<file path="config.mk">
export PLATFORM = asap7
export DESIGN_NAME = mbus_arbiter
export DESIGN_NICKNAME = d
export VERILOG_FILES = /design/src/rtl/mbus_arbiter_pkg.sv /design/src/rtl/mbus_rr_pick.sv /design/src/rtl/mbus_arbiter.sv
export SDC_FILE = /design/constraint.sdc
export NUM_CORES = 1
export LEC_CHECK = 0
export BUFFER_PORTS_ARGS = -buffer_cell BUFx2_ASAP7_75t_R
export CAP_MARGIN = 25
export CORE_MARGIN = 3
export CORE_UTILIZATION = 33
export CORNER = TC
export DETAILED_ROUTE_END_ITERATION = 8
export GPL_TIMING_DRIVEN = 0
export PLACE_DENSITY = 0.89
export SYNTH_ARGS = -nofsm -noshare
export SYNTH_HDL_FRONTEND = slang
export SYNTH_SLANG_ARGS = --single-unit
export TNS_END_PERCENT = 50
</file>
<file path="constraint.sdc">
# times in ps, capacitances in fF
create_clock -name clk -period 295 [get_ports clk]
set_input_delay 29.5 -clock clk [delete_from_list [all_inputs] [get_ports clk]]
set_output_delay 29.5 -clock clk [all_outputs]
set_load 2 [all_outputs]
</file>
<file path="src/rtl/mbus_arbiter_pkg.sv">
// Shared types and constants for the two-master memory bus arbiter.
// State encoding, grant encodings, statistics selectors and a saturating-add helper.
package mbus_arbiter_pkg;

  typedef enum logic [1:0] {
    ST_IDLE = 2'd0,
    ST_OWN0 = 2'd1,
    ST_OWN1 = 2'd2
  } state_t;

  localparam logic [1:0] GNT_NONE = 2'b00;
  localparam logic [1:0] GNT_M0   = 2'b01;
  localparam logic [1:0] GNT_M1   = 2'b10;

  localparam logic [1:0] STAT_M0_BEATS = 2'd0;
  localparam logic [1:0] STAT_M1_BEATS = 2'd1;
  localparam logic [1:0] STAT_WAITS    = 2'd2;
  localparam logic [1:0] STAT_FORCED   = 2'd3;

  // Counters stick at all-ones instead of wrapping.
  function automatic logic [31:0] sat_add(input logic [31:0] val, input logic [1:0] inc);
    logic [32:0] sum;
    sum = {1'b0, val} + {31'b0, inc};
    return sum[32] ? 32'hffff_ffff : sum[31:0];
  endfunction

endpackage

</file>
<file path="src/rtl/mbus_rr_pick.sv">
// Round-robin choice between two requesters; a tie goes to the master that did not own last.
// pick = 0 selects m0, pick = 1 selects m1; pick_valid is low when neither requests.
module mbus_rr_pick (
  input  logic req0,
  input  logic req1,
  input  logic last_owner,
  output logic pick_valid,
  output logic pick
);

  always_comb begin
    pick_valid = req0 | req1;
    pick       = (req0 & req1) ? ~last_owner : req1;
  end

endmodule

</file>
<file path="src/rtl/mbus_arbiter.sv">
// Two-master memory bus arbiter: round-robin ownership with a burst cap under contention.
// Define MBUS_ARBITER_STATS_EN to build the saturating beat/wait/handover counters.
module mbus_arbiter
  import mbus_arbiter_pkg::*;
#(
  parameter int WIDTH     = 32,
  parameter int ADDR_SIZE = 32,
  parameter int BURST_MAX = 4
) (
  input  logic                 clk,
  input  logic                 reset,
  input  logic                 m0_req,
  input  logic [ADDR_SIZE-1:0] m0_aout,
  input  logic [WIDTH-1:0]     m0_dout,
  input  logic                 m0_wen,
  output logic [WIDTH-1:0]     m0_din,
  output logic                 m0_ack,
  input  logic                 m1_req,
  input  logic [ADDR_SIZE-1:0] m1_aout,
  input  logic [WIDTH-1:0]     m1_dout,
  input  logic                 m1_wen,
  output logic [WIDTH-1:0]     m1_din,
  output logic                 m1_ack,
  output logic [ADDR_SIZE-1:0] mem_aout,
  output logic [WIDTH-1:0]     mem_dout,
  output logic                 mem_wen,
  input  logic [WIDTH-1:0]     mem_din,
  input  logic                 mem_ready,
  output logic [1:0]           gnt,
  input  logic [1:0]           stat_sel,
  output logic [31:0]          stat_out
);

  localparam int CNT_W = $clog2(BURST_MAX + 1);
  localparam logic [CNT_W:0] CAP = (CNT_W + 1)'(BURST_MAX);

  state_t             state, state_nxt;
  logic               last_owner, last_nxt;
  logic [CNT_W-1:0]   beat_cnt, cnt_nxt;
  logic [CNT_W:0]     beat_inc;
  logic               own_is1, own_req, oth_req;
  logic               pick_valid, pick;
  logic               forced_ho;

  // While owning, the owner's own request is masked so an aborted beat hands over per the idle rule.
  mbus_rr_pick u_rr_pick (
    .req0       (m0_req & (state != ST_OWN0)),
    .req1       (m1_req & (state != ST_OWN1)),
    .last_owner (last_owner),
    .pick_valid (pick_valid),
    .pick       (pick)
  );

  always_ff @(posedge clk) begin
    if (!reset) begin
      state      <= ST_IDLE;
      last_owner <= 1'b1;
      beat_cnt   <= '0;
    end else begin
      state      <= state_nxt;
      last_owner <= last_nxt;
      beat_cnt   <= cnt_nxt;
    end
  end

  always_comb begin
    state_nxt = state;
    last_nxt  = last_owner;
    cnt_nxt   = beat_cnt;
    forced_ho = 1'b0;
    gnt       = GNT_NONE;
    mem_aout  = '0;
    mem_dout  = '0;
    mem_wen   = 1'b0;
    m0_ack    = 1'b0;
    m1_ack    = 1'b0;
    m0_din    = mem_din;
    m1_din    = mem_din;
    own_is1   = (state == ST_OWN1);
    own_req   = own_is1 ? m1_req : m0_req;
    oth_req   = own_is1 ? m0_req : m1_req;
    beat_inc  = {1'b0, beat_cnt} + {{CNT_W{1'b0}}, 1'b1};

    case (state)
      ST_IDLE: begin
        cnt_nxt = '0;
        if (pick_valid) state_nxt = pick ? ST_OWN1 : ST_OWN0;
      end
      ST_OWN0, ST_OWN1: begin
        gnt      = own_is1 ? GNT_M1 : GNT_M0;
        mem_aout = own_is1 ? m1_aout : m0_aout;
        mem_dout = own_is1 ? m1_dout : m0_dout;
        mem_wen  = own_is1 ? m1_wen : m0_wen;
        m0_ack   = ~own_is1 & m0_req & mem_ready;
        m1_ack   = own_is1 & m1_req & mem_ready;
        if (!own_req) begin
          cnt_nxt   = '0;
          state_nxt = pick_valid ? (pick ? ST_OWN1 : ST_OWN0) : ST_IDLE;
        end else if (mem_ready) begin
          last_nxt = own_is1;
          if (oth_req && (beat_inc >= CAP)) begin
            state_nxt = own_is1 ? ST_OWN0 : ST_OWN1;
            cnt_nxt   = '0;
            forced_ho = 1'b1;
          end else begin
            // Saturate so an uncontested owner never wraps the run length.
            cnt_nxt = (beat_inc >= CAP) ? CAP[CNT_W-1:0] : beat_inc[CNT_W-1:0];
          end
        end
      end
      default: begin
        state_nxt = ST_IDLE;
        cnt_nxt   = '0;
      end
    endcase

    if (!reset) begin
      gnt     = GNT_NONE;
      mem_wen = 1'b0;
      m0_ack  = 1'b0;
      m1_ack  = 1'b0;
    end
  end

`ifdef MBUS_ARBITER_STATS_EN
  logic [31:0] cnt_m0, cnt_m1, cnt_wait, cnt_forced;
  logic [1:0]  wait_inc;

  always_comb begin
    wait_inc = {1'b0, m0_req & ~m0_ack} + {1'b0, m1_req & ~m1_ack};
  end

  always_ff @(posedge clk) begin
    if (!reset) begin
      cnt_m0     <= '0;
      cnt_m1     <= '0;
      cnt_wait   <= '0;
      cnt_forced <= '0;
    end else begin
      cnt_m0     <= sat_add(cnt_m0, {1'b0, m0_ack});
      cnt_m1     <= sat_add(cnt_m1, {1'b0, m1_ack});
      cnt_wait   <= sat_add(cnt_wait, wait_inc);
      cnt_forced <= sat_add(cnt_forced, {1'b0, forced_ho});
    end
  end

  always_comb begin
    case (stat_sel)
      STAT_M0_BEATS: stat_out = cnt_m0;
      STAT_M1_BEATS: stat_out = cnt_m1;
      STAT_WAITS:    stat_out = cnt_wait;
      STAT_FORCED:   stat_out = cnt_forced;
      default:       stat_out = '0;
    endcase
  end
`else
  logic unused_stats;
  assign unused_stats = ^{stat_sel, forced_ho};
  assign stat_out     = '0;
`endif

endmodule

</file>
After elaboration in Yosys (flattened, before gate mapping)
Cells that the tools add are included.

Register bits: 6. Input port bits: 169. Output and inout port bits: 165. Logic and storage cells: 55.

$add $sub $neg: 1. Magnitude comparators: 1. Equality and inequality tests: 7. Muxes and demuxes: 27. Bitwise gates (word level): 10. Reductions and logical operators: 6.

Operator list (number): 32-bit two-way mux (4); 2-bit two-way mux (10); 1-bit two-way mux (10); 3-bit AND reduction (3); 1-bit AND (7); 3-bit two-way mux (2); 3-bit != test (second input constant) (2); 3-bit by 1-bit adder with 4-bit output (second input constant) (1); 4-bit by 3-bit >= comparator with 1-bit output (second input constant) (1); 2-bit != test (second input constant) (2); 2-bit one-hot mux with 2 select lines (1); 2-bit by 1-bit == test with 1-bit output (second input constant) (1); 2-bit == test (second input constant) (1); 2-bit logical NOT (1); 2-bit by 1-bit != test with 1-bit output (second input constant) (1); 1-bit NOT (2); 2-bit OR reduction (1); 1-bit logical AND (1); 1-bit OR (1).

Depth between registers and ports, before layout
Gate-level depths: netlist of the first run.

Depth after elaboration: 8. Gate-level depth with buffers: 6. Depth with buffers taken out: 4.

By module
Synthesis of the first run repeated with hierarchy kept, for this count alone.

Cells, all modules: 234. Area, all modules: 23.328 um^2.

Modules (own cells, without submodules): mbus_arbiter (times used 1, cells an instance 231, area each 23.066 um^2, sequential area each 1.750 um^2); mbus_rr_pick (times used 1, cells an instance 3, area each 0.262 um^2, sequential area each 0.000 um^2).

Worst setup path before layout of the first run
No wires, ideal clock.

Path kind: register -> output. Start point: reg state[1]. End point: out mem_aout[22]. Data arrival time: 185.3 ps. Data required time: 265.5 ps. Setup slack: 80.2 ps. Stages on the path, launching flop included: 6. Path buffers: 2. Cells stage by stage: DFFHQNx1 INVx3 AND2x2 BUFx6f BUFx4f AO22x2.

Longest elaborated chain between the ends: 3. Elaborated cells between the ends (all ways): 5. Those cells by class: eq/ne: 2; mux: 2; reduce/logical: 1.

Ends and longest elaborated chain: start: declaration (line mbus_arbiter.sv:37) `state_t state, state_nxt;`; start signal: assignment (line mbus_arbiter.sv:60) `state <= state_nxt;`; 2-bit == test or 2-bit by 1-bit == test with 1-bit output (tied branches) (line mbus_arbiter.sv:79, mbus_arbiter.sv:84); 32-bit two-way mux or 2-bit OR reduction (tied branches) (line mbus_arbiter.sv:91, mbus_arbiter.sv:84); 32-bit two-way mux (*) (line mbus_arbiter.sv:84) `case (state)`; end: declaration (line mbus_arbiter.sv:24) `output logic [ADDR_SIZE-1:0] mem_aout,`.

Mark *: on every way between the ends. The rest lies on a longest branch, timed or not.

Worst setup path after layout of the first run
Start point: reg state[0]. End point: out mem_aout[30].

Same word-level chain as after synthesis.

==> results of run 1 <==
==> worst max-delay path, stage by stage (launching register included) <==
cell	delay [ps]
DFFHQNx1	53
BUFx6f	25
INVx5	10
AND2x4	21
BUFx12f	19
BUFx4f	24
AO22x2	28
BUFx2	24
==> cells in the mapped netlist, types with 3 or more instances <==
library cell,number,area [µm²]
AND3x1,9,0.787
AO22x1,4,0.525
AO22x2,61,8.89
BUFx2,100,7.29
BUFx6f,11,1.60
DFFHQNx1,6,1.75
NAND2x1,5,0.437
OA21x2,3,0.306
OAI21x1,4,0.467
OR3x1,4,0.350
==> sequential cells by signal, summed over array words and instances (netlist names) <==
name        flops
last_owner      1
beat_cnt        3
state           2
==> logic make-up after synthesis <==
| family | count (synthesis) | synth area share (%) |
|---|---|---|
| AOI/OAI and AO/OA | 80 | 45.0 |
| other | 1 | 0.174 |
| DFF | 6 | 6.97 |
| and+or+nand+nor | 25 | 9.06 |
| buffers and inverters | 119 | 38.8 |
==> layout make-up <==
| cell class | count | share of cell area [%] |
|---|---|---|
| tie cells | 32 | 2.92 |
| plain buffers | 115 | 19.8 |
| well taps | 62 | 3.77 |
| multi-input cells | 105 | 28.3 |
| clock buffers | 3 | 0.457 |
| inverters | 4 | 0.548 |
| flip-flops and latches | 6 | 3.65 |
| repair buffers | 266 | 40.5 |
==> what timing repair did <==
action,CTS,global route
setup buffers,0,1
resized for setup,0,0
setup endpoints to repair,0,8
==> stage by stage <==
step                      utilization [%]  worst slack, ps
after detailed placement             65.4             47.3
after global routing                 65.8             9.57
after CTS                            65.7             6.48
after floorplan                         -             80.2
after global placement               65.4             48.0
final                                65.8             18.2
==> metal layers <==
metal / up-vias / wire, µm
M5: 0 / 405
M2: 1529 / 388
M6: 0 / 0
M4: 225 / 475
M3: 453 / 675
M7: - / 0
M1: 1313 / -
==> worst paths after layout <==
check                                    end  slack (ps)  depth (start not counted)
worst max-delay path            mem_aout[30]          18                          7
worst min-delay path             beat_cnt[1]          25                          2
worst max register to register      state[1]         105                          4
worst min register to register    last_owner          57                          1
==> where the power goes <==
group	total, W	internal (W)	switching, W
logic	0.000227	0.000125	0.000101
clock network	0.0000194	0.0000103	0.00000907
registers	0.0000274	0.0000262	0.00000118
==> results.md, run 1 <==
- Hold slack: 25.5 ps
- Number of distinct library cells after synthesis: 28
- Setup tns final: 0 ps
- Dpl cells: 589
- HPWL Detailed: 1850 µm
- Worst Path Arrival: 247 ps
- Fmax: 3.61 GHz
- Main flop type after synthesis: DFFHQNx1
- Drt first pass iters: 2
- Mapped Area: 25.1 µm²
- Setup crit start: state[0]
- Total grt overflow: 0
- Commonest non-fill, non-tap cell in the layout: BUFx2
- Vias in the first global route: 3469
- Hold_buf cts: 0
- Peak supply drop: 0.00145 V
- Sequential fraction of the synthesis area: 6.97%
- CTS tree: built
- Fillers: 401
- Nets: 702
- All-Layer GR Usage: 9.97%
- DP Area: 47.6 µm²
- Status: completed
- Final setup fails: 0
- Pwr dens: 5710 mW/mm²
- Initial DRC count: 63
- Yosys warnings: 1
- Slew headroom: 84.5%
- Multi-input logic area: 13.6 µm²
- Worst Path Max Fanout: 10
- Maximum clock path buffer count: 2
- P&R area growth vs syn: 90.8%
- Ys async rst share: 0%
- Via density: 5.94
- M3 usage: 16.4%
- Max-Cap Viols: 0
- Share of layout cells above drive strength 1: 85.7%
- Fin. Hold Viols: 0
- Fin crit share: 93.8%
- H-tree depth: 1
- Num CTS Buffers: 3
- Cell count after synthesis: 231
- Die width: 14.7 µm
- Most frequent cells in the layout: 368 x BUFx2, 61 x AO22x2, 32 x TIELOx1, 11 x BUFx6f, 9 x AND3x1
- Min-delay src: reset
- Sequential Area: 1.75 µm²
- Clock Latency Late Sink: 37 ps
- Max Transition Viols Final: 0
- I/O Buffers: 265
- Drt total wl: 1950 µm
- Critical Path End Type: primary output
- Post-route cell area: 47.9 µm²
- Yosys reg bits: 6
- Clock Root Buffer: BUFx2
- Die area: 217 µm²
- Critical path required time: 266 ps
- Reg clk slew, reported paths: 13 ps
- Clock Skew: 1.42 ps
- Ports: 334
- M4 usage: 11.4%
- TritonCTS Sinks: 6
- Finished Layout Cells: 593
- Core area: 72.8 µm²
- Slew @ Worst Pin: 49.5 ps
- Crit path launch type: flop
- First-pass GRT wire length: 2480 µm
- Standard-cell rows: 31
- Largest net degree at the start of global routing: 11
- Syn Area/Cell: 0.109 µm²
- Worst min-delay path class: in2reg
- Routing usage on M2: 12.2%
- Die H: 14.7 µm
- # DRC: 0
- Min Tclk post-route: 277 ps
- Lkg Pwr: 47.9 nW
- RR Startpoint: beat_cnt[0]
- DRT antenna net count: 0
- GP Congestion: 0.556
- Final Power: 0.000273 W
- CP Class: reg2out
- Routed len/inst: 3.28 µm
- Top Usage Layer GRT: M3
- RSZ-0062 raised after global routing: false
- Antenna Cells: 0
- Routed via count: 3520
- Starting Density: 34.5%
Power figures use the tool's default switching activity.
==> inputs of run 2 (changes only) <==
--- a/config.mk
+++ b/config.mk
@@ -7,6 +7,7 @@
 export LEC_CHECK = 0
 export BUFFER_PORTS_ARGS = -buffer_cell BUFx2_ASAP7_75t_R
 export CAP_MARGIN = 25
+export CORE_ASPECT_RATIO = 1.1
 export CORE_MARGIN = 3
 export CORE_UTILIZATION = 33
 export CORNER = TC
==> results.md, run 2 (synthesized netlist as in run 1, its figures left out) <==
- Final setup fails: 0
- TritonCTS Sinks: 6
- Maximum clock path buffer count: 2
- All-Layer GR Usage: 10.3%
- Final Power: 0.000273 W
- HPWL Detailed: 1890 µm
- Max-Cap Viols: 0
- Share of layout cells above drive strength 1: 85.7%
- Max reg flops: 3
- Drt first pass iters: 2
- CP Class: reg2out
- Core area: 71.4 µm²
- Largest net degree at the start of global routing: 11
- Ports: 334
- Fillers: 417
- Worst Path Max Fanout: 10
- Status: completed
- Multi-input logic area: 13.6 µm²
- Worst Path Arrival: 253 ps
- Most frequent cells in the layout: 368 x BUFx2, 61 x AO22x2, 32 x TIELOx1, 11 x BUFx6f, 9 x AND3x1
- Pwr dens: 5690 mW/mm²
- Starting Density: 35.2%
- Critical path required time: 266 ps
- # Post-CTS Setup Buffers: 0
- Worst min-delay path class: in2reg
- P&R area growth vs syn: 91.0%
- Max Transition Viols Final: 0
- DRT antenna net count: 0
- Drt total wl: 1970 µm
- Setup ws final: 12.5 ps
- Finished Layout Cells: 595
- Fmax: 3.54 GHz
- Die width: 14.3 µm
- Worst slack, placed: 48.1 ps
- # DRC: 0
- First-pass GRT wire length: 2590 µm
- Via density: 5.86
- Fin crit share: 95.8%
- Dpl cells: 591
- Clock Skew: 1.49 ps
- Standard-cell rows: 32
- Finished Core Util: 67.2%
- Sequential Area: 1.75 µm²
- Routed via count: 3486
- Clock Latency Late Sink: 36 ps
- Critical Path End Type: primary output
- Clock Root Buffer: BUFx2
- Slew headroom: 84.8%
- Nets: 702
- Total grt overflow: 0
- Antenna Cells: 0
- Top Registers: beat_cnt (3), state (2), last_owner (1)
- Commonest non-fill, non-tap cell in the layout: BUFx2
- I/O Buffers: 265
- Min Tclk post-route: 283 ps
- Lkg Pwr: 47.9 nW
- GP Congestion: 0.567
- Setup tns final: 0 ps
- Hold_buf cts: 0
- Slew @ Worst Pin: 48.5 ps
- Peak supply drop: 0.00136 V
- Crit path launch type: flop
- CTS tree: built
- H-tree depth: 1
- Die H: 15.1 µm
- Die area: 217 µm²
- Fin. Hold Viols: 0
- Most flops, register: beat_cnt
- RSZ-0062 raised after global routing: false
- Initial DRC count: 83
- Num CTS Buffers: 3
- PostCTS Resize Cnt: 0
- Reg clk slew, reported paths: 12 ps
- Vias in the first global route: 3349
- Routed len/inst: 3.31 µm
-- run 2: cell counts in the layout (fill, tap and decap cells not counted) --
No cell type changed its count.
-- run 2: layout make-up --
class | count | area share, %
tie | 32 | 2.92
multi-input combinational | 105 | 28.3
clock buffer | 3 | 0.456
timing repair buffer | 266 | 40.5
buffer | 115 | 19.8
tap | 64 | 3.89
inverter | 4 | 0.547
sequential | 6 | 3.65
-- run 2: path summary, 6_finish.rpt --
check / endpoint / slack [ps] / from / cells past startpoint
max: mem_aout[27] / 12 / state[1] / 6
min: beat_cnt[1] / 26 / reset / 2
max reg2reg: beat_cnt[0] / 105 / state[1] / 4
min reg2reg: last_owner / 59 / last_owner / 1
-- run 2: through the flow --
stage               area (µm²)  hold WS, ps
finish                    48.0         25.7
global route              48.0         25.4
global placement          47.6         58.4
floorplan                 26.5         54.6
CTS                       47.9         24.8
detailed placement        47.6         59.6
-- run 2: worst max-delay path, stage by stage, from the launching register on --
cell and delay [ps]:
DFFHQNx1 66, INVx3 21, AND2x2 28, BUFx6f 23
BUFx4f 25, AO22x2 27, BUFx2 24
-- run 2: power breakdown --
part           internal [W]  switching (W)
clock             0.0000103     0.00000826
sequential        0.0000263     0.00000145
combinational      0.000125       0.000101
total              0.000162       0.000111
-- run 2: metal layers --
layer / vias to the layer above / track usage [%] / wire length, µm
M5: 8 / 10.2 / 379
M4: 217 / 12.0 / 438
M2: 1515 / 13.3 / 457
M6: 8 / 0 / 0
M1: 1313 / - / -
M7: - / 0 / 0
M3: 425 / 16.7 / 691
==> inputs of run 3 (changes only) <==
--- a/config.mk
+++ b/config.mk
@@ -5,11 +5,12 @@
 export SDC_FILE = /design/constraint.sdc
 export NUM_CORES = 1
 export LEC_CHECK = 0
+export ABC_AREA = 1
 export BUFFER_PORTS_ARGS = -buffer_cell BUFx2_ASAP7_75t_R
 export CAP_MARGIN = 25
 export CORE_ASPECT_RATIO = 1.1
 export CORE_MARGIN = 3
-export CORE_UTILIZATION = 33
+export CORE_UTILIZATION = 34
 export CORNER = TC
 export DETAILED_ROUTE_END_ITERATION = 8
 export GPL_TIMING_DRIVEN = 0
==> results.md, run 3 <==
- Total grt overflow: 0
- Vias in the first global route: 3528
- Most common cell in the netlist: BUFx2
- Routed len/inst: 3.29 µm
- Starting Density: 35.6%
- Post-synth top cells: 103 x BUFx2, 50 x AO22x2, 19 x NAND2x1, 14 x AO22x1, 8 x OAI21x1
- Min Tclk post-route: 285 ps
- Max reg flops: 3
- Min-delay src: reset
- P_int: 0.000311 W
- DRT antenna net count: 0
- Cell types occupying the most area after synthesis: BUFx2 28%, AO22x2 27%, AO22x1 6.9%
- Hold slack: 16.7 ps
- Fillers: 412
- CP cell instances: BUFx12f -> INVx8 -> NOR2x2 -> BUFx6f -> BUFx6f -> AO22x2 -> BUFx2
- Psw: 0.000282 W
- Fmax: 3.50 GHz
- Share of layout cells above drive strength 1: 80.0%
- Worst Path Max Fanout: 10
- CP Class: reg2out
- HPWL Detailed: 1930 µm
- H-tree depth: 1
- Synth area leader: BUFx2
- Cell count after synthesis: 251
- Multi-input logic area: 15.3 µm²
- Lkg Pwr: 47.9 nW
- Yosys reg bits: 6
- Adder-Cell Fraction of Synth Area: 0%
- Simple-Gate Fraction of Synth Area: 13.6%
- Compound-Gate Fraction of Synth Area: 44.0%
- Ys async rst share: 0%
- Worst Path Arrival: 256 ps
- Most frequent cells in the layout: 366 x BUFx2, 50 x AO22x2, 32 x TIELOx1, 19 x NAND2x1, 14 x AO22x1
- Ports: 334
- Pwr dens: 11900 mW/mm²
- All-Layer GR Usage: 10.4%
- Nets: 721
- Max stage delay cell, worst path: DFFHQNx1
- Largest family of logic cells by synthesized area: compound AO/OA/AOI/OAI gates
- Syn Area/Cell: 0.106 µm²
- Standard-cell rows: 33
- Number of distinct library cells after synthesis: 28
- # DRC: 0
- DP Area: 49.2 µm²
- Maximum clock path buffer count: 2
- Slowest stage delay, CP: 60 ps
- RR Startpoint: state[1]
- Initial DRC count: 47
- Max Transition Viols Final: 0
- Core area: 74.6 µm²
- RSZ-0062 raised after global routing: false
- Net Sw Frac: 47.5%
- Clock power share: 3.3%
- GP Congestion: 0.558
- Max-Cap Viols: 0
- Critical path's top delay family: buffers and inverters
- Seq pwr share: 6.1%
- Logic gate share of total power: 90.6%
- Most flops, register: beat_cnt
- Sequential Area: 1.75 µm²
- Post-synth top area share: 28.3%
- Antenna Cells: 0
- Final setup fails: 0
- Xor/xnor cell area share of the yosys netlist: 0%
- Peak supply drop: 0.00243 V
- Die width: 14.4 µm
- Clock Skew: 2.62 ps
- First-pass GRT wire length: 2640 µm
- Final Power: 0.000593 W
- Drt first pass iters: 4
- Critical path required time: 266 ps
- Fin. Hold Viols: 0
- Reg clk slew, reported paths: 14 ps
- Crit path launch type: flop
- Main flop type after synthesis: DFFHQNx1
- Worst min-delay path class: in2reg
- Critical Path End Type: primary output
- Slew @ Worst Pin: 55.1 ps
- Yosys warnings: 1
- Top Registers: beat_cnt (3), state (2), last_owner (1)
- Clock Latency Late Sink: 37 ps
- Setup crit start: state[0]
- Most used cell, CP: BUFx6f
- Clock Root Buffer: BUFx2
- CP Buf/Inv Count: 5
- Routed via count: 3637
- Hold_buf cts: 0
- Post-route cell area: 50.0 µm²
- Die H: 15.3 µm
- Setup tns final: 0 ps
- I/O Buffers: 266
- P&R area growth vs syn: 88.2%
- CTS tree: built
- TritonCTS Sinks: 6
- Status: completed
- Commonest non-fill, non-tap cell in the layout: BUFx2
- Via density: 5.90
- Largest net degree at the start of global routing: 11
- Num CTS Buffers: 3
- Die area: 220 µm²
- Mapped Area: 26.6 µm²
- Slew headroom: 82.8%
- Drt total wl: 2030 µm
- Fin crit share: 96.7%
- Sequential fraction of the synthesis area: 6.59%
## run 3: cell count changes after synthesis, moves of 6 or more
cell     change
AO22x2      -11
AOI21x1      +7
NAND2x1     +14
BUFx6f      -11
AND3x1       -8
BUFx3        +6
AO22x1      +10
## run 3: per-layer routing
layer | share of wire, % | vias to the layer above | track usage (%) | routed length [µm]
M2 | 24 | 1646 | 14.5 | 486
M6 | 0 | 0 | 0 | 0
M3 | 38 | 422 | 18.1 | 775
M5 | 19 | 2 | 9.78 | 375
M1 | - | 1355 | - | -
M4 | 19 | 212 | 9.88 | 390
M7 | 0 | - | 0 | 0
## run 3: cell type report
cell class | instances | area share [%]
Sequential cell | 6 | 3.50
Multi-Input combinational cell | 121 | 30.6
Tap cell | 66 | 3.85
Buffer | 112 | 18.6
Inverter | 10 | 1.40
Tie cell | 32 | 2.80
Timing Repair Buffer | 266 | 38.8
Clock buffer | 3 | 0.438
## run 3: power groups by stage
| stage | clock network, W | registers (W) | logic (W) |
|---|---|---|---|
| after CTS | 0.0000196 | 0.0000361 | 0.000529 |
| after floorplan | 0 | 0.0000364 | 0.000335 |
| after global routing | 0.0000206 | 0.0000363 | 0.000564 |
| after global placement | 0 | 0.0000367 | 0.000522 |
| after detailed placement | 0 | 0.0000368 | 0.000527 |
| final | 0.0000196 | 0.0000361 | 0.000537 |
## run 3: final timing paths
kind | end | slack, ps | depth (start not counted)
setup / recovery | mem_dout[9] | 10 | 7
hold / removal | state[0] | 17 | 3
setup reg to reg | state[0] | 51 | 9
hold reg to reg | beat_cnt[1] | 62 | 1
## run 3: logic make-up after synthesis
family | count (synthesis)
AOI/OAI and AO/OA | 85
buffers and inverters | 123
DFF | 6
other | 1
and+or+nand+nor | 36
## run 3: repair_timing
action,CTS,global route
resized for setup,2,22
setup buffers,0,0
endpoints found under the setup margin,11,53
pin swaps,0,0
## run 3: per-stage QoR
| stage | cells | setup slack (ps) | utilization, % |
|---|---|---|---|
| global placement | 614 | 40.8 | 66.0 |
| floorplan | 282 | 74.4 | - |
| finish | 616 | 9.60 | 67.0 |
| CTS | 617 | 0.193 | 66.3 |
| global route | 616 | 1.13 | 67.0 |
| detailed placement | 614 | 39.2 | 66.0 |
## run 3: tightest hold or removal path, cell delays in order
cell	delay, ps
BUFx2	19
OAI21x1	10
NOR2x2	8
